`config.mk`:
```
export PLATFORM = ihp-sg13g2
export DESIGN_NAME = prange
export DESIGN_NICKNAME = d
export VERILOG_FILES = /design/src/rtl/prange.sv
export SDC_FILE = /design/constraint.sdc
export NUM_CORES = 1
export LEC_CHECK = 0
export BUFFER_PORTS_ARGS = -buffer_cell sg13g2_buf_2
export CAP_MARGIN = 20
export CORE_UTILIZATION = 40
export DETAILED_ROUTE_END_ITERATION = 12
export PLACE_DENSITY_LB_ADDON = 0.1
export SYNTH_ARGS = -nofsm -noshare
export SYNTH_HDL_FRONTEND = slang
export SYNTH_SLANG_ARGS = --single-unit
export TNS_END_PERCENT = 1
```
`constraint.sdc`:
```
create_clock -name _clock -period 2.35 [get_ports _clock]
set_input_delay 0.235 -clock _clock [delete_from_list [all_inputs] [get_ports _clock]]
set_output_delay 0.235 -clock _clock [all_outputs]
set_load 0.05 [all_outputs]
```
`src/rtl/prange.sv`:
```
`default_nettype none
// ============================================================================
// Module   : prange
// Purpose  : Python-style range() generator streaming {index, value} pairs
//            through a small output FIFO with ready/valid handshake.
// Revision : 1.0  initial release
// ============================================================================
module prange #(
    parameter int WIDTH = 32,
    parameter int DEPTH = 2
) (
    input  logic                    _clock,
    input  logic                    _reset,
    input  logic                    _start,
    input  logic                    _ready,
    input  logic signed [WIDTH-1:0] base,
    input  logic signed [WIDTH-1:0] limit,
    input  logic signed [WIDTH-1:0] step,
    output logic                    _valid,
    output logic                    _done,
    output logic                    _error,
    output logic        [WIDTH-1:0] _0,
    output logic signed [WIDTH-1:0] _1
);

    localparam int c_AW = $clog2(DEPTH);

    typedef enum logic [1:0] {
        IDLE  = 2'd0,
        RUN   = 2'd1,
        DRAIN = 2'd2,
        DONE  = 2'd3
    } state_t;

    state_t                  r_state;
    state_t                  w_state_nxt;
    logic signed [WIDTH-1:0] r_value;
    logic signed [WIDTH-1:0] r_limit;
    logic signed [WIDTH-1:0] r_step;
    logic        [WIDTH-1:0] r_index;
    logic                    r_error;

    logic [WIDTH-1:0] r_mem_idx [DEPTH];
    logic [WIDTH-1:0] r_mem_val [DEPTH];
    logic [c_AW:0]    r_wptr;
    logic [c_AW:0]    r_rptr;

    logic             w_empty;
    logic             w_full;
    logic             w_pop;
    logic             w_can_push;
    logic             w_push;
    logic             w_load;
    logic             w_err_set;
    logic             w_step_zero;
    logic             w_in_range;
    logic [WIDTH:0]   w_sum;
    logic             w_ovf;

    assign w_empty    = (r_wptr == r_rptr);
    assign w_full     = (r_wptr[c_AW] != r_rptr[c_AW]) &&
                        (r_wptr[c_AW-1:0] == r_rptr[c_AW-1:0]);
    assign w_pop      = !w_empty && _ready;
    assign w_can_push = !w_full || w_pop;

    assign w_step_zero = (r_step == '0);
    assign w_in_range  = r_step[WIDTH-1] ? (r_value > r_limit) : (r_value < r_limit);

    // Sign-extended sum: a disagreement between the top two bits is a signed overflow.
    assign w_sum = {r_value[WIDTH-1], r_value} + {r_step[WIDTH-1], r_step};
    assign w_ovf = w_sum[WIDTH] ^ w_sum[WIDTH-1];

    always_comb begin
        w_state_nxt = r_state;
        w_push      = 1'b0;
        w_load      = 1'b0;
        w_err_set   = 1'b0;
        case (r_state)
            IDLE, DONE: begin
                if (_start) begin
                    w_load      = 1'b1;
                    w_state_nxt = RUN;
                end
            end
            RUN: begin
                if (w_step_zero) begin
                    w_err_set   = 1'b1;
                    w_state_nxt = DRAIN;
                end else if (!w_in_range) begin
                    w_state_nxt = DRAIN;
                end else if (w_can_push) begin
                    w_push = 1'b1;
                    // The element just pushed is the last representable one.
                    if (w_ovf) begin
                        w_state_nxt = DRAIN;
                    end
                end
            end
            DRAIN: begin
                if (w_empty) begin
                    w_state_nxt = DONE;
                end
            end
            default: w_state_nxt = IDLE;
        endcase
    end

    always_ff @(posedge _clock or negedge _reset) begin
        if (!_reset) begin
            r_state <= IDLE;
            r_value <= '0;
            r_limit <= '0;
            r_step  <= '0;
            r_index <= '0;
            r_error <= 1'b0;
        end else begin
            r_state <= w_state_nxt;
            if (w_load) begin
                r_value <= base;
                r_limit <= limit;
                r_step  <= step;
                r_index <= '0;
                r_error <= 1'b0;
            end else begin
                if (w_push) begin
                    r_value <= w_sum[WIDTH-1:0];
                    r_index <= r_index + 1'b1;
                end
                if (w_err_set) begin
                    r_error <= 1'b1;
                end
            end
        end
    end

    always_ff @(posedge _clock or negedge _reset) begin
        if (!_reset) begin
            r_wptr <= '0;
            r_rptr <= '0;
            for (int i = 0; i < DEPTH; i++) begin
                r_mem_idx[i] <= '0;
                r_mem_val[i] <= '0;
            end
        end else begin
            if (w_push) begin
                r_mem_idx[r_wptr[c_AW-1:0]] <= r_index;
                r_mem_val[r_wptr[c_AW-1:0]] <= r_value;
                r_wptr                      <= r_wptr + 1'b1;
            end
            if (w_pop) begin
                r_rptr <= r_rptr + 1'b1;
            end
        end
    end

    assign _valid = !w_empty;
    assign _done  = (r_state == DONE);
    assign _error = r_error;
    assign _0     = r_mem_idx[r_rptr[c_AW-1:0]];
    assign _1     = r_mem_val[r_rptr[c_AW-1:0]];

endmodule
`default_nettype wire

```
`ihp-sg13g2_excerpts/config.mk`:
```
# Some lines of ihp-sg13g2/config.mk
# A value set with ?= is a default, which the design's own settings replace.
export DONT_USE_CELLS += \
sg13g2_lgcp_1 \
sg13g2_sighold \
sg13g2_slgcp_1 \
sg13g2_dfrbp_2
export IO_PLACER_V ?= Metal2
export IO_PLACER_H ?= Metal3
export MIN_ROUTING_LAYER    ?= Metal2
export MAX_ROUTING_LAYER    ?= Metal5
```
`ihp-sg13g2_excerpts/tech.lef`:
```
# Some lines of ihp-sg13g2/lef/sg13g2_tech.lef
LAYER Metal2
  TYPE ROUTING ;
  DIRECTION VERTICAL ;
  PITCH 0.48 ;
  WIDTH 0.20 ;
END Metal2
LAYER Metal3
  TYPE ROUTING ;
  DIRECTION HORIZONTAL ;
  PITCH 0.42 ;
  WIDTH 0.20 ;
END Metal3
LAYER Metal4
  TYPE ROUTING ;
  DIRECTION VERTICAL ;
  PITCH 0.48 ;
  WIDTH 0.20 ;
END Metal4
LAYER Metal5
  TYPE ROUTING ;
  DIRECTION HORIZONTAL ;
  PITCH 0.42 ;
  WIDTH 0.20 ;
END Metal5
# Some lines of ihp-sg13g2/lef/sg13g2_stdcell.lef
SITE CoreSite
  CLASS CORE ;
  SIZE 0.48 BY 3.78 ;
END CoreSite
```
`ihp-sg13g2_excerpts/setRC.tcl`:
```
# Some lines of ihp-sg13g2/setRC.tcl
# kohm/um and pF/um, for estimates until the routed wires are extracted.
set_layer_rc -layer Metal2 -resistance 2.53519E-03 -capacitance 1.69121E-04
set_layer_rc -layer Metal3 -resistance 1.54329E-03 -capacitance 1.82832E-04
set_layer_rc -layer Metal4 -resistance 6.31424E-04 -capacitance 1.66454E-04
set_layer_rc -layer Metal5 -resistance 6.84051E-04 -capacitance 8.57431E-05
set_wire_rc -signal -resistance 2.07259E-03 -capacitance 1.73072E-04
set_wire_rc -clock -resistance 2.48603E-03 -capacitance 1.44812E-04
```
`ihp-sg13g2_excerpts/cells.lib`:
```
/* Parts of the Liberty data used for synthesis and timing (excerpt, values as in the source).
   Cells: for some kinds of gate, the type with the most instances after synthesis of the first run.
   It also covers part of the worst setup path after synthesis of the first run. Delay tables are
   given for some arcs of that path. Where several tables fit an arc's edges, the slowest sets its
   delay; tables that set no delay on this path are left out. Further tables are examples, with
   their first few index points only. Other cells, attributes and tables are omitted. */
/* ihp-sg13g2/lib/sg13g2_stdcell_typ_1p20V_25C.lib */
library (sg13g2_stdcell_typ_1p20V_25C) {
  delay_model : table_lookup;
  capacitive_load_unit (1,pf);
  leakage_power_unit : "1pW";
  time_unit : "1ns";
  voltage_unit : "1V";
  nom_temperature : 25;
  nom_voltage : 1.2;
  operating_conditions (sg13g2_stdcell_typ_1p20V_25C) {
    process : 1;
    temperature : 25;
    voltage : 1.2;
  }
  power_lut_template (POWER_7x7ds1) {
    variable_1 : input_transition_time;
    variable_2 : total_output_net_capacitance;
  }
  lu_table_template (TIMING_DELAY_7x7ds1) {
    variable_1 : input_net_transition;
    variable_2 : total_output_net_capacitance;
  }
  power_lut_template (passive_POWER_7x1ds1) {
    variable_1 : input_transition_time;
  }
  cell (sg13g2_a21o_1) {
    area : 12.7008;
    pin (X) {
      direction : "output";
      function : "((A1*A2)+B1)";
      timing () {
        related_pin : "A1";
        timing_sense : positive_unate;
        timing_type : combinational;
        when : "!B1";
        cell_rise (TIMING_DELAY_7x7ds1) {
          index_1 ("0.0186, 0.0966, 0.174, 0.3294, 0.6408, 1.263, 2.5074");
          index_2 ("0.001, 0.0234, 0.039, 0.0648, 0.108, 0.18, 0.3");
          values ( \
            "0.0807687, 0.15146, 0.195473, 0.267231, 0.386899, 0.586296, 0.918436", \
            "0.116643, 0.187459, 0.231451, 0.303439, 0.423359, 0.623019, 0.954578", \
            "0.142067, 0.214006, 0.258032, 0.330026, 0.450148, 0.649615, 0.981533", \
            "0.179515, 0.252822, 0.297045, 0.368987, 0.488854, 0.688005, 1.02054", \
            "0.23237, 0.310828, 0.354629, 0.426105, 0.545922, 0.745166, 1.07728", \
            "0.304206, 0.395567, 0.439475, 0.510596, 0.629839, 0.829268, 1.1608", \
            "0.396364, 0.507762, 0.554141, 0.625639, 0.74573, 0.944857, 1.27636" \
          );
        }
      }
    }
    pin (A1) {
      direction : "input";
      capacitance : 0.00271758;
      rise_capacitance : 0.00270998;
      fall_capacitance : 0.00272519;
    }
    pin (A2) {
      direction : "input";
      capacitance : 0.00280734;
      rise_capacitance : 0.00285139;
      fall_capacitance : 0.00276328;
    }
    pin (B1) {
      direction : "input";
      capacitance : 0.00263163;
      rise_capacitance : 0.00269596;
      fall_capacitance : 0.00256731;
    }
  }
  cell (sg13g2_buf_1) {
    area : 7.2576;
    cell_leakage_power : 110.317;
    pin (X) {
      direction : "output";
      function : "A";
    }
    pin (A) {
      direction : "input";
      capacitance : 0.00226339;
      rise_capacitance : 0.00229273;
      fall_capacitance : 0.00223405;
    }
  }
  cell (sg13g2_dfrbpq_1) {
    area : 48.9888;
    cell_leakage_power : 510.516;
    pin (Q) {
      direction : "output";
      function : "IQ";
    }
    pin (CLK) {
      direction : "input";
      capacitance : 0.00276968;
      rise_capacitance : 0.00296935;
      fall_capacitance : 0.00253673;
      internal_power () {
        rise_power (passive_POWER_7x1ds1) {
          index_1 ("0.0186, 0.0966, 0.174");
          values ( \
            "0.0110468, 0.0106605, 0.0106869" \
          );
        }
      }
    }
    pin (D) {
      direction : "input";
      capacitance : 0.00141962;
      rise_capacitance : 0.00140953;
      fall_capacitance : 0.00142972;
    }
    pin (RESET_B) {
      direction : "input";
      capacitance : 0.00508666;
      rise_capacitance : 0.00509659;
      fall_capacitance : 0.00507838;
    }
    ff (IQ,IQN) {
      clear : "RESET_B'";
      clocked_on : "CLK";
      next_state : "D";
    }
  }
  cell (sg13g2_mux2_1) {
    area : 18.144;
    cell_leakage_power : 246.339;
    pin (X) {
      direction : "output";
      function : "(!S*A0)+(S*A1)";
      internal_power () {
        related_pin : "S";
        rise_power (POWER_7x7ds1) {
          index_1 ("0.0186, 0.0966");
          index_2 ("0.001, 0.0234, 0.039");
          values ( \
            "0.00907677, 0.00945737, 0.00948487", \
            "0.00898543, 0.00934673, 0.00940513" \
          );
        }
      }
    }
    pin (A0) {
      direction : "input";
      capacitance : 0.00278055;
      rise_capacitance : 0.00282301;
      fall_capacitance : 0.00273808;
    }
    pin (A1) {
      direction : "input";
      capacitance : 0.00288461;
      rise_capacitance : 0.0029269;
      fall_capacitance : 0.00284232;
    }
    pin (S) {
      direction : "input";
      capacitance : 0.00505031;
      rise_capacitance : 0.00509659;
      fall_capacitance : 0.00500403;
    }
  }
  cell (sg13g2_nand2_1) {
    area : 7.2576;
    cell_leakage_power : 81.2456;
    pin (Y) {
      direction : "output";
      function : "!(A*B)";
    }
    pin (A) {
      direction : "input";
      capacitance : 0.00288593;
      rise_capacitance : 0.00292764;
      fall_capacitance : 0.00284422;
    }
    pin (B) {
      direction : "input";
      capacitance : 0.00297812;
      rise_capacitance : 0.00309603;
      fall_capacitance : 0.0028602;
    }
  }
  cell (sg13g2_nor4_2) {
    area : 21.7728;
    pin (Y) {
      direction : "output";
      function : "!(A+B+C+D)";
      timing () {
        related_pin : "A";
        timing_sense : negative_unate;
        timing_type : combinational;
        cell_rise (TIMING_DELAY_7x7ds1) {
          index_1 ("0.0186, 0.0966, 0.174, 0.3294, 0.6408, 1.263, 2.5074");
          index_2 ("0.001, 0.0468, 0.078, 0.1296, 0.216, 0.36, 0.6");
          values ( \
            "0.111204, 0.386114, 0.570494, 0.875226, 1.38517, 2.23498, 3.65122", \
            "0.13666, 0.41212, 0.597162, 0.9026, 1.41326, 2.26325, 3.67965", \
            "0.153314, 0.431654, 0.616906, 0.92241, 1.43355, 2.28362, 3.69974", \
            "0.175937, 0.465974, 0.651832, 0.95763, 1.47227, 2.31937, 3.73643", \
            "0.202236, 0.523651, 0.715443, 1.02435, 1.53574, 2.3867, 3.80406", \
            "0.226634, 0.61119, 0.819002, 1.14323, 1.66535, 2.51877, 3.93516", \
            "0.251214, 0.738489, 0.981652, 1.3404, 1.89618, 2.77534, 4.20275" \
          );
        }
      }
    }
    pin (A) {
      direction : "input";
      capacitance : 0.00575888;
      rise_capacitance : 0.00569235;
      fall_capacitance : 0.0058254;
    }
    pin (B) {
      direction : "input";
      capacitance : 0.00571716;
      rise_capacitance : 0.00569981;
      fall_capacitance : 0.0057345;
    }
    pin (C) {
      direction : "input";
      capacitance : 0.00567206;
      rise_capacitance : 0.00570015;
      fall_capacitance : 0.00564397;
    }
    pin (D) {
      direction : "input";
      capacitance : 0.00553397;
      rise_capacitance : 0.00571868;
      fall_capacitance : 0.00534926;
    }
  }
  cell (sg13g2_o21ai_1) {
    area : 9.072;
    cell_leakage_power : 126.64;
    pin (Y) {
      direction : "output";
      function : "!((A1+A2)*B1)";
      timing () {
        related_pin : "B1";
        timing_sense : negative_unate;
        timing_type : combinational;
        when : "(!A1 * A2)";
        cell_rise (TIMING_DELAY_7x7ds1) {
          index_1 ("0.0186, 0.0966, 0.174, 0.3294, 0.6408, 1.263, 2.5074");
          index_2 ("0.001, 0.0234, 0.039, 0.0648, 0.108, 0.18, 0.3");
          values ( \
            "0.0262113, 0.103863, 0.156151, 0.242507, 0.386914, 0.627693, 1.0289", \
            "0.049992, 0.147256, 0.200681, 0.287231, 0.43188, 0.672791, 1.0747", \
            "0.0625123, 0.18345, 0.241251, 0.329751, 0.474512, 0.715363, 1.11694", \
            "0.0802571, 0.241576, 0.311932, 0.411152, 0.56194, 0.803997, 1.20556", \
            "0.103777, 0.328262, 0.421662, 0.547293, 0.722422, 0.979961, 1.38616", \
            "0.13537, 0.446501, 0.576663, 0.744918, 0.972709, 1.28196, 1.72688", \
            "0.176977, 0.604649, 0.788552, 1.02673, 1.33513, 1.7471, 2.29607" \
          );
        }
      }
    }
    pin (A1) {
      direction : "input";
      capacitance : 0.00337155;
      rise_capacitance : 0.00346418;
      fall_capacitance : 0.00327892;
    }
    pin (A2) {
      direction : "input";
      capacitance : 0.0033406;
      rise_capacitance : 0.00352754;
      fall_capacitance : 0.00315366;
    }
    pin (B1) {
      direction : "input";
      capacitance : 0.00320963;
      rise_capacitance : 0.00329962;
      fall_capacitance : 0.00311964;
    }
  }
}
```
# After elaboration in Yosys (flattened, before gate mapping)

Index checks and enable logic that the tools add are counted.

Flip-flop bits (word level): 263
Input bits: 100
Output and inout bits: 67
Logic and storage cells: 78

$add $sub $neg: 4
$lt $le $gt $ge: 5
Equal/unequal tests: 10
Muxes and demuxes: 32
Bitwise operators: 3
Reductions and logical operators: 12

Operators by type and width:

| operator                | number |
|---|---|
| $mux W32                | 11 |
| $bwmux W64              | 2 |
| $add A32 B32 Y33        | 1 |
| $add A32 B1 Y32 const B | 1 |
| $demux W32 S1           | 1 |
| $gt A32 B32 Y1          | 1 |
| $logic_not A32 Y1       | 1 |
| $lt A32 B32 Y1          | 1 |
| $mux W2                 | 6 |
| $mux W1                 | 11 |
| $ne A4 B4 Y1 const B    | 2 |
| $pmux W2 S3             | 1 |
| $add A2 B1 Y2 const B   | 2 |
| $eq A2 B2 Y1 const B    | 2 |
| $ge A2 B2 Y1 const B    | 2 |
| $ne A2 B2 Y1 const B    | 2 |
| $not A1 Y2              | 2 |
| $reduce_and A4 Y1       | 1 |
| $reduce_bool A2 Y1      | 2 |
| $logic_and A1 B1 Y1     | 3 |
| $eq A2 B1 Y1 const B    | 1 |
| $eq A2 B2 Y1            | 1 |
| $logic_not A1 Y1        | 2 |
| $logic_not A2 Y1        | 1 |
| 6 further kinds         | 6 |

# Logic depth before layout (Yosys ltp)

Gate-level depths: netlist of the first run.

Depth in word-level cells: 10
Depth in mapped cells: 18
Depth with buffers taken out: 12

# Least setup slack after synthesis of the first run

Ideal clock, no wire load.

Path kind: register -> register
From: register r_value[10]
To: register r_mem_val[43] in the netlist's numbering
Arrival: 1865 ps
Slack: 363 ps
Cell stages (with the launch flop): 18
Path buffers: 5
Cells stage by stage: dfrbpq_1 > buf_2 > xor2_1 > nor4_2 > a221oi_1 > o21ai_1 > a21o_1 > a221oi_1 > o21ai_1 > a21o_1 > buf_2 > and3_1 > buf_4 > nor2_2 > nor2_1 > buf_4 > buf_8 > mux2_1

Word-level cells in the longest chain between the ends: 5

Ends and longest elaborated chain:

| what                                                    | RTL line | RTL |
|---|---|---|
| start, declared                                         | 37       | `logic signed [WIDTH-1:0] r_value;` |
| start signal, assigned                                  | 119      | `r_value <= base;` |
| start signal, assigned                                  | 126      | `r_value <= w_sum[WIDTH-1:0];` |
| $lt A32 B32 Y1 / $gt A32 B32 Y1 (equally long branches) | 67       | `assign w_in_range = r_step[WIDTH-1] ? (r_value > r_limit) : (r_value < r_limit);` |
| $mux W1 (*)                                             | 67       |  |
| $mux W1 (*)                                             | 89       | `end else if (!w_in_range) begin` |
| $mux W1 (*)                                             | 86       | `if (w_step_zero) begin` |
| $mux W1 (*)                                             | 78       | `case (r_state)` |
| end signal, assigned by index                           | 147      | `r_mem_val[r_wptr[c_AW-1:0]] <= r_value;` |
| end, declared                                           | 44       | `logic [WIDTH-1:0] r_mem_val [DEPTH];` |

Every way passes the cells marked *; elsewhere a longest branch is shown, timed or not.
A chain may end at the register's enable or synchronous reset.

# Worst setup path after layout of the first run

From: register r_value[2]
To: register r_value[31]

Word-level cells in the longest chain between the ends: 6

Ends and longest elaborated chain:

| what                                                    | RTL line |
|---|---|
| $lt A32 B32 Y1 / $gt A32 B32 Y1 (equally long branches) | 67 |
| $mux W1                                                 | 67 |
| $mux W1                                                 | 89 |
| $mux W1                                                 | 86 |
| $mux W1                                                 | 78 |
| $reduce_bool A2 Y1 (no source line)                     | - |

Several ways; a longest one is shown, not always the timed one. The select of a mux whose other input is x is not followed.

# Cells and area after synthesis of the first run, for the excerpt's cell types

Cells by type:

| cell             | number | area (sq um) |
|---|---|---|
| dfrbpq_1         | 263    | 12884.1 |
| mux2_1           | 244    | 4427.1 |
| o21ai_1          | 106    | 961.6 |
| nand2_1          | 84     | 609.6 |
| buf_1            | 83     | 602.4 |
| a21o_1           | 23     | 292.1 |
| nor4_2           | 2      | 43.5 |
| other types (29) | 582    | 6072.3 |
| all cells        | 1387   | 25892.8 |

# Slew, load and delay along the worst setup path after synthesis of the first run

Ideal clock, no wire load.

Path kind: register -> register
Launch clock arrival: 0.0000 ns

Arc by arc:

| cell     | pins     | edge in and out | input transition (ns) | fanout | load capacitance (pF) | cell delay (ns) |
|---|---|---|---|---|---|---|
| dfrbpq_1 | CLK -> Q | rise -> fall    | 0.0000                | 1      | 0.0026                | 0.1492 |
| buf_2    | A -> X   | fall -> fall    | 0.0190                | 8      | 0.0247                | 0.0931 |
| xor2_1   | B -> X   | fall -> fall    | 0.0500                | 1      | 0.0058                | 0.1068 |
| nor4_2   | A -> Y   | fall -> rise    | 0.0613                | 2      | 0.0060                | 0.1554 |
| a221oi_1 | B1 -> Y  | rise -> fall    | 0.1139                | 2      | 0.0060                | 0.1062 |
| o21ai_1  | A2 -> Y  | fall -> rise    | 0.0877                | 1      | 0.0027                | 0.0970 |
| a21o_1   | A1 -> X  | rise -> rise    | 0.0735                | 1      | 0.0031                | 0.1126 |
| a221oi_1 | B2 -> Y  | rise -> fall    | 0.0298                | 1      | 0.0031                | 0.0633 |
| o21ai_1  | B1 -> Y  | fall -> rise    | 0.0732                | 1      | 0.0028                | 0.0504 |
| a21o_1   | A2 -> X  | rise -> rise    | 0.0701                | 1      | 0.0027                | 0.1119 |
| buf_2    | A -> X   | rise -> rise    | 0.0278                | 5      | 0.0178                | 0.0862 |
| and3_1   | B -> X   | rise -> rise    | 0.0479                | 1      | 0.0039                | 0.1203 |
| buf_4    | A -> X   | rise -> rise    | 0.0368                | 5      | 0.0184                | 0.0948 |
| nor2_2   | A -> Y   | rise -> fall    | 0.0363                | 5      | 0.0145                | 0.0479 |
| nor2_1   | B -> Y   | fall -> rise    | 0.0473                | 1      | 0.0039                | 0.0613 |
| buf_4    | A -> X   | rise -> rise    | 0.0558                | 10     | 0.0726                | 0.1497 |
| buf_8    | A -> X   | rise -> rise    | 0.0876                | 10     | 0.0510                | 0.1092 |
| mux2_1   | S -> X   | rise -> fall    | 0.0412                | 1      | 0.0014                | 0.1496 |

Arrival: 1.8648 ns
Data required time: 2.2275 ns
Slack: 0.3627 ns

==> flow_summary.yaml, run 1 <==
run_status:
  outcome: "complete, no violations"
timing:
  relSlewSlack: 0.853
  setup_viol: 0
  fin_skew_ns: 0.0112
  grt_setup_unrepaired: "true"
  slew_violations: 0
  timing.final.crit_share: 0.949
  finalCriticalPeriod_ns: 2.23
  timing.final.ws_setup_ns: 0.120
  tightestPinTransition_ns: 0.368
  max_freq_mhz: 449
  drv_fanout: 0
  holdWs_ns: 0.0937
  finalHoldViolCount: 0
finish:
  mostFrequentLayoutCells: "dfrbpq_1 (258), mux2_1 (244), buf_2 (191)"
  drive_gt1_frac: 0.176
  n_fill_cell: 3664
  mostFrequentLayoutCell: "dfrbpq_1"
  multi_input_area_um2: 11400
  register_area_um2: 12900
  area_delta_synth_final_pct: 16.7
  diodes: 0
  fin_nets: 1785
cts:
  htreeDepth: 3
  clkTransAtPathRegs_ns: 0.03
  postCtsHoldBufs: 0
  clock_sinks: 263
  cts_buffers: 42
  cts_tree: "done"
  root_buffer: "buf_8"
  clockBufferDepth: 3
  clk_latency_ns: 0.31
floorplan:
  fp.coreArea_um2: 63300
  taps: 0
  start_util: 0.409
  die_x_um: 289
  row_count: 66
  die_h_um: 289
  die-area_um2: 83800
  io_pins: 167
power_and_ir_drop:
  powerDensity_nw_per_um2: 716
  peakVddDrop_mv: 15.4
  leakage_nw: 2270
grt:
  track_usage: 0.0840
  grt_max_degree: 9
  globalRouteOverflowTotal: 0
  grt_pass1_vias: 11400
  grt_first_pass_wirelength_um: 81800
  antenna_found_initial: 0
critical_path:
  critical_path_class: "reg2reg"
  start_kind: "flop"
  critPathMaxFanout: 6
  crit_slowest_cell: "a221oi_1"
  end_kind: "flop"
  required_ns: 2.53
  crit_arrival_ns: 2.41
  crit_chain: "buf_1 > nor2_1 > nor3_1 > a221oi_1 > or3_2 > nand4_1 > buf_4 > a221oi_1 > nor4_1 > nor3_2 > xnor2_1 > o21ai_1 > xor2_1 > o21ai_1"
  r2r_slack_ns: 0.12
  critPathMaxStageDelay_ns: 0.26
logic_synthesis:
  syn_avg_cell_area_um2: 18.7
  yosysWarningCount: 1
  synth_cell_types: 36
  ys_seq_area_frac: 0.498
  syn_inst: 1387
  syn_area_um2: 25900
  ys_ff_latch: 263
  syn_nets: 1487
placement:
  dpl_worst_slack_ns: -0.107
  routabilityCongestion: 0.515
  post-dp-hpwl_um: 42900
  portBuffers: 166
routing:
  routed_wl_um: 54600
  drtAntennaViolNets: 0
  first_pass_iters: 4
  drt_drc_violations_left: 0
  wl_per_cell_um: 32.3
  first_iter_violations: 561
  via_per_inst: 6.31
  dr_total_vias: 10700
hold_path:
  hp-class: "in2reg"
flow_run:
  max_cap_viol_count: 0
[synthesized netlist by cell type, drive strengths merged]
cell type | count | area, µm²
dfrbpq | 263 | 12900
mux2 | 244 | 4430
buf | 134 | 1330
o21ai | 106 | 962
nand2 | 85 | 621
a21oi | 75 | 686
inv | 60 | 327
nor2 | 54 | 396
xnor2 | 45 | 653
nand2b | 31 | 281
a221oi | 30 | 435
and2 | 28 | 254
nand3 | 28 | 254
or3 | 24 | 307
a21o | 23 | 292
nor3 | 23 | 216
xor2 | 23 | 334
nor2b | 20 | 181
nor4 | 20 | 240
or2 | 17 | 154
a22oi | 14 | 152
nand4 | 14 | 152
and3 | 11 | 140
or4 | 10 | 145
and4 | 3 | 43.5
nand3b | 2 | 25.4
[final cells by class]
type                    instances  share of cell area
clock buffers                  49              0.0671
clock inverters                 1            0.000180
inverters                      60              0.0109
multi-input cells             930               0.378
flip-flops and latches        263               0.427
repair buffers                388               0.117
[layer usage]
layer / track usage / vias to the layer above / wire, µm
Metal4: 0.00189 / 0 / 1200
Metal5: 0 / - / 0
Metal1: - / 5656 / -
Metal2: 0.205 / 4858 / 29000
Metal3: 0.136 / 150 / 24400
[kinds of logic (layout without fill, tap and decap cells)]
group,count (synthesis),in the layout,share of synthesized area
AOI/OAI and AO/OA,248,248,0.0976
xor gates and xnor gates,68,68,0.0381
buffers and inverters,194,498,0.0640
DFF,263,263,0.498
muxes,244,244,0.171
and+or+nand+nor,370,370,0.132
[registers in the layout, indices dropped and copies added, names as in the netlist]
signal,flops
_error,1
r_index,32
r_limit,32
r_mem_idx,64
r_mem_val,64
r_rptr,2
r_state,2
r_step,32
r_value,32
r_wptr,2
[report_power, final]
part           internal, mW  switching, mW
logic                  4.02           4.48
registers              8.14          0.870
clock network          2.74           1.39
[what timing repair did]
| action | in CTS | in global routing |
|---|---|---|
| setup buffers | 0 | 17 |
| resized for setup | 4 | 37 |
| pin swaps | 1 | 25 |
| endpoints found under the setup margin | 86 | 172 |
| cloned | 0 | 0 |
[worst paths after layout]
| kind | end | cells after the start | startpoint |
|---|---|---|---|
| min in group asynchronous | r_value[17]$_DFFE_PN0P_ | 2 | _reset |
| hold / removal | r_limit[19]$_DFFE_PN0P_ | 3 | limit[19] |
| hold reg to reg | r_wptr[1]$_DFFE_PN0P_ | 1 | r_wptr[1]$_DFFE_PN0P_ |
| setup / recovery | r_value[31]$_DFFE_PN0P_ | 14 | r_value[2]$_DFFE_PN0P_ |
| setup reg to reg | r_value[31]$_DFFE_PN0P_ | 14 | r_value[2]$_DFFE_PN0P_ |
| max in group asynchronous | r_value[29]$_DFFE_PN0P_ | 4 | _reset |
[stage by stage]
| step | cells | setup TNS [ns] | util | total power, mW | instance area [µm²] |
|---|---|---|---|---|---|
| global placement | 1624 | -1.10 | 0.440 | 17.3 | 27900 |
| floorplan | 1387 | 0 | - | 15.1 | 25900 |
| global route | 1691 | -1.82 | 0.477 | 22.8 | 30200 |
| finish | 1691 | 0 | 0.477 | 21.6 | 30200 |
| CTS | 1674 | -0.00664 | 0.472 | 21.5 | 29900 |
| detailed placement | 1624 | -2.88 | 0.440 | 17.4 | 27900 |
[worst max-delay path, delay by kind of cell, from the launching register on]
kind | cells | cell delay, ns
and+or+nand+nor | 6 | 0.74
AOI/OAI and AO/OA | 4 | 0.65
buffers and inverters | 2 | 0.25
xor gates and xnor gates | 2 | 0.24
DFF | 1 | 0.22
Note: power is estimated with default switching activity, not from simulation.
==> run 2: changes to the inputs <==
- REMOVE_ABC_BUFFERS: default -> 1
==> run 2 against run 1 <==
Die area stayed put. Sequential power up 1%. Critical path depth shrank 1. Global-route usage rose by 0.12 points.
==> flow_summary.yaml, run 2 (synthesized netlist as in run 1, its figures left out) <==
timing:
  finalHoldViolCount: 0
  slew_violations: 0
  grt_setup_unrepaired: "true"
  finalCriticalPeriod_ns: 2.24
  relSlewSlack: 0.848
  setup_viol: 0
  drv_fanout: 0
  fin_skew_ns: 0.0102
  max_freq_mhz: 447
  timing.final.crit_share: 0.952
  tightestPinTransition_ns: 0.382
placement:
  routabilityCongestion: 0.522
  post_dp_cell_area_um2: 27800
  portBuffers: 166
  post-dp-hpwl_um: 43400
grt:
  globalRouteOverflowTotal: 0
  grt_max_degree: 9
  grt_first_pass_wirelength_um: 83500
  antenna_found_initial: 0
  track_usage: 0.0852
  grt_pass1_vias: 11600
cts:
  htreeDepth: 3
  clk_latency_ns: 0.31
  cts_buffers: 42
  clockBufferDepth: 3
  cts_tree: "done"
  postCtsHoldBufs: 0
  clock_sinks: 263
  clkTransAtPathRegs_ns: 0.03
  root_buffer: "buf_8"
finish:
  reg_top3: "r_mem_idx: 64 flops, r_mem_val: 64 flops"
  diodes: 0
  fin_nets: 1763
  drive_gt1_frac: 0.184
  area_delta_synth_final_pct: 16.4
  mostFrequentLayoutCell: "dfrbpq_1"
  mostFrequentLayoutCells: "dfrbpq_1 (253), mux2_1 (244), buf_2 (190)"
  final_cell_area_um2: 30100
power_and_ir_drop:
  leakage_nw: 2260
  powerDensity_nw_per_um2: 716
  power_mw: 21.6
  peakVddDrop_mv: 9.96
hold_path:
  hp-class: "in2reg"
  whs_path_depth: 3
  min_from: "limit[2]"
routing:
  drtAntennaViolNets: 0
  first_iter_violations: 566
  drt_drc_violations_left: 0
  first_pass_iters: 4
  dr_total_vias: 10700
  wl_per_cell_um: 33.0
  via_per_inst: 6.38
  routed_wl_um: 55100
critical_path:
  crit_path_start: "r_limit[30]$_DFFE_PN0P_"
  start_kind: "flop"
  crit_end: "r_value[0]$_DFFE_PN0P_"
  critPathMaxFanout: 8
  end_kind: "flop"
  crit_arrival_ns: 2.39
  required_ns: 2.50
  r2r_start: "r_limit[30]$_DFFE_PN0P_"
  r2r-end: "r_value[0]$_DFFE_PN0P_"
  critical_path_class: "reg2reg"
  r2r_slack_ns: 0.11
  r2r.worst_path.cells: 13
flow_run:
  max_cap_viol_count: 0
run_status:
  outcome: "complete, no violations"
floorplan:
  fp.coreArea_um2: 63300
  row_count: 66
  io_pins: 167
  die_h_um: 289
  die-area_um2: 83800
  start_util: 0.409
  die_x_um: 289
  taps: 0
[run 2: changes by cell type in the layout (fill, tap and decap cells not counted), moves of 2 or more]
| cell | previous run | this run |
|---|---|---|
| nor4_1 | 16 | 14 |
| nor2_2 | 1 | 3 |
| nor3_2 | 2 | 4 |
| nor3_1 | 21 | 19 |
| dfrbpq_2 | 5 | 10 |
| buf_8 | 22 | 26 |
| nor2_1 | 53 | 51 |
| buf_1 | 165 | 144 |
| a21oi_2 | 5 | 2 |
| dfrbpq_1 | 258 | 253 |
| a21oi_1 | 70 | 73 |
| buf_4 | 18 | 14 |
| nor4_2 | 4 | 6 |
[run 2: how the worst min path moves through the flow]
stage                                         end  slack, ns
after CTS                  r_limit[2]$_DFFE_PN0P_       0.06
after floorplan             r_wptr[1]$_DFFE_PN0P_       0.27
after global routing      r_limit[25]$_DFFE_PN0P_       0.05
after detailed placement    r_wptr[1]$_DFFE_PN0P_       0.29
final                      r_limit[2]$_DFFE_PN0P_       0.09
after global placement      r_wptr[1]$_DFFE_PN0P_       0.28
[run 2: through the flow]
step | hold slack, ns | setup WS [ns] | util | instances | setup TNS, ns
floorplan | 0.268 | -2.31 | - | 1253 | -330.41
global placement | 0.279 | -0.303 | 0.439 | 1612 | -34.10
detailed placement | 0.288 | -0.252 | 0.439 | 1612 | -28.40
CTS | 0.0578 | 0.00922 | 0.472 | 1664 | 0
global route | 0.0537 | -0.0334 | 0.476 | 1669 | -0.675
finish | 0.0899 | 0.112 | 0.476 | 1669 | 0
[run 2: critical path, stage by stage (launching register included)]
cell	delay, ns
dfrbpq_1	0.21
nand2b_2	0.12
and2_1	0.10
nand4_1	0.13
nor3_2	0.15
nand3_1	0.27
nor4_2	0.26
nor3_2	0.09
and3_2	0.13
nor2_2	0.09
buf_4	0.16
buf_2	0.14
o21ai_1	0.07
a221oi_1	0.17
[run 2: cell type report]
class	count	area [µm²]
repair buffers	366	3420
multi-input cells	930	11500
clock inverters	1	5.44
fillers	3694	33200
flip-flops and latches	263	12900
inverters	60	332
clock buffers	49	2030
[run 2: routing by layer]
metal / part of all wire / vias to the layer above / routed length (µm) / GRT usage
Metal1: - / 5592 / - / -
Metal2: 0.51 / 4923 / 28100 / 0.197
Metal3: 0.47 / 139 / 26000 / 0.147
Metal4: 0.018 / 2 / 983 / 0.00158
Metal5: 0.00025 / - / 14 / 0
[run 2: where the power goes]
part           internal (mW)  total (mW)  switching (mW)
logic                   3.95        8.34            4.39
registers               8.15        9.11           0.959
clock network           2.74        4.14            1.40
total                   14.8        21.6            6.75
[run 2: repair_timing]
| action | in CTS | in global routing |
|---|---|---|
| endpoints found under the hold margin | 0 | 0 |
| endpoints found under the setup margin | 191 | 177 |
| gates resized for setup | 4 | 43 |
| setup buffers | 2 | 5 |
| pin swaps | 5 | 29 |
==> run 3: changes to the inputs <==
- CORE_ASPECT_RATIO: default -> 1.1
- SKIP_CTS_REPAIR_TIMING: default -> 1
==> run 3 against run 2 <==
Power rose by 0.49%. Critical path depth rose by 2. First-iteration DRC count fell by 11%. Worst hold slack barely moved. Largest cell class unchanged.
==> flow_summary.yaml, run 3 (synthesized netlist as in run 1, its figures left out) <==
grt:
  antenna_found_initial: 0
  grt_pass1_vias: 11500
  grt_max_degree: 9
  track_usage: 0.0857
  globalRouteOverflowTotal: 0
  grt_first_pass_wirelength_um: 82200
floorplan:
  start_util: 0.405
  taps: 0
  io_pins: 167
  die_x_um: 278
  row_count: 70
  fp.coreArea_um2: 64000
  die_h_um: 302
  die-area_um2: 83800
timing:
  fin_skew_ns: 0.0139
  timing.final.crit_share: 0.960
  max_freq_mhz: 443
  setup_tns_ns: 0
  finalHoldViolCount: 0
  finalCriticalPeriod_ns: 2.26
  slew_violations: 0
  drv_fanout: 0
  setup_viol: 0
  tightestPinTransition_ns: 0.347
  relSlewSlack: 0.862
  timing.final.ws_setup_ns: 0.0941
  grt_setup_unrepaired: "true"
finish:
  final_cells: 1692
  diodes: 0
  reg_top3: "r_mem_idx: 64 flops, r_mem_val: 64 flops"
  fin_nets: 1786
  mostFrequentLayoutCells: "dfrbpq_1 (259), mux2_1 (244), buf_2 (190)"
  area_delta_synth_final_pct: 16.9
  drive_gt1_frac: 0.174
  n_fill_cell: 3715
  mostFrequentLayoutCell: "dfrbpq_1"
flow_run:
  max_cap_viol_count: 0
cts:
  root_buffer: "buf_8"
  cts_tree: "done"
  htreeDepth: 3
  clock_sinks: 263
  clk_latency_ns: 0.31
  clkTransAtPathRegs_ns: 0.03
  cts_buffers: 42
  clockBufferDepth: 3
run_status:
  outcome: "complete, no violations"
critical_path:
  r2r-end: "r_value[8]$_DFFE_PN0P_"
  required_ns: 2.52
  r2r_start: "r_limit[18]$_DFFE_PN0P_"
  r2r_slack_ns: 0.09
  start_kind: "flop"
  r2r.worst_path.cells: 15
  critical_path_class: "reg2reg"
  end_kind: "flop"
  crit_arrival_ns: 2.42
  critPathMaxFanout: 5
hold_path:
  whs_path_depth: 3
  hold_end: "r_limit[1]$_DFFE_PN0P_"
  hp-class: "in2reg"
  min_from: "limit[1]"
routing:
  via_per_inst: 6.37
  drtAntennaViolNets: 0
  drt_drc_violations_left: 0
  dr_total_vias: 10800
  first_pass_iters: 5
  wl_per_cell_um: 32.7
  routed_wl_um: 55300
  first_iter_violations: 502
placement:
  dpl_worst_slack_ns: -0.0941
  portBuffers: 166
  placed_cells: 1635
  post-dp-hpwl_um: 43900
  routabilityCongestion: 0.500
power_and_ir_drop:
  leakage_nw: 2300
  powerDensity_nw_per_um2: 717
  peakVddDrop_mv: 26.3
==> run 3: changes by cell type in the layout (fill, tap and decap cells not counted), moves of 2 or more <==
cell      previous run  this run
dfrbpq_1           253       259
buf_8               26        28
buf_4               14        10
buf_1              144       169
dfrbpq_2            10         4
==> run 3: through the flow <==
step	utilization	hold slack [ns]	cell area, µm²	power, mW
3_3_place_gp	0.438	0.287	28000	17.4
4_1_cts	0.469	0.0567	30000	21.7
6_report	0.473	0.0902	30300	21.7
5_1_grt	0.473	0.0528	30300	22.9
3_5_place_dp	0.438	0.290	28000	17.5
2_1_floorplan	-	0.268	24600	15.1
==> run 3: worst max-delay path by stage <==
stage / start / endpoint / slack (ns) / depth (start not counted)
global route: r_step[1]$_DFFE_PN0P_ / r_state[0]$_DFFE_PN0P_ / -0.06 / 14
global placement: r_value[25]$_DFFE_PN0P_ / r_value[3]$_DFFE_PN0P_ / -0.13 / 13
CTS: r_value[25]$_DFFE_PN0P_ / r_value[3]$_DFFE_PN0P_ / -0.14 / 13
finish: r_limit[18]$_DFFE_PN0P_ / r_value[8]$_DFFE_PN0P_ / 0.09 / 15
floorplan: r_rptr[0]$_DFFE_PN0P_ / r_mem_idx[32]$_DFFE_PN0P_ / -2.31 / 10
detailed placement: r_value[25]$_DFFE_PN0P_ / r_value[3]$_DFFE_PN0P_ / -0.09 / 13
==> run 3: worst max-delay path, cell delays in order (launching register included) <==
cell and delay [ns]:
dfrbpq_2 0.19, xor2_1 0.12, nor4_2 0.07, a221oi_1 0.20, o21ai_1 0.12, a221oi_1 0.20, nand2b_1 0.12, nand4_1 0.14
a21o_1 0.19, buf_1 0.09, a21o_1 0.13, buf_1 0.12, nand3_1 0.08, buf_4 0.14, o21ai_1 0.06, a221oi_1 0.14
==> run 3: final cells by class <==
class                           instances  area, µm²  area share
Sequential cell                       263      12900       0.426
Multi-Input combinational cell        930      11400       0.378
Clock buffer                           49       2030      0.0669
Inverter                               60        328      0.0108
Timing Repair Buffer                  389       3590       0.119
Clock inverter                          1       5.44    0.000180
==> run 3: routing by layer <==
| metal | vias up | GRT usage | routed length, µm |
|---|---|---|---|
| Metal1 | 5659 | - | - |
| Metal2 | 4956 | 0.209 | 29200 |
| Metal5 | - | 0 | 35 |
| Metal4 | 2 | 0.000311 | 1080 |
| Metal3 | 166 | 0.140 | 25000 |
==> run 3: report_power, final <==
group / switching (mW) / internal (mW) / total [mW]
Clock: 1.38 / 2.74 / 4.12
Combinational: 4.47 / 4.03 / 8.50
Sequential: 0.934 / 8.14 / 9.07
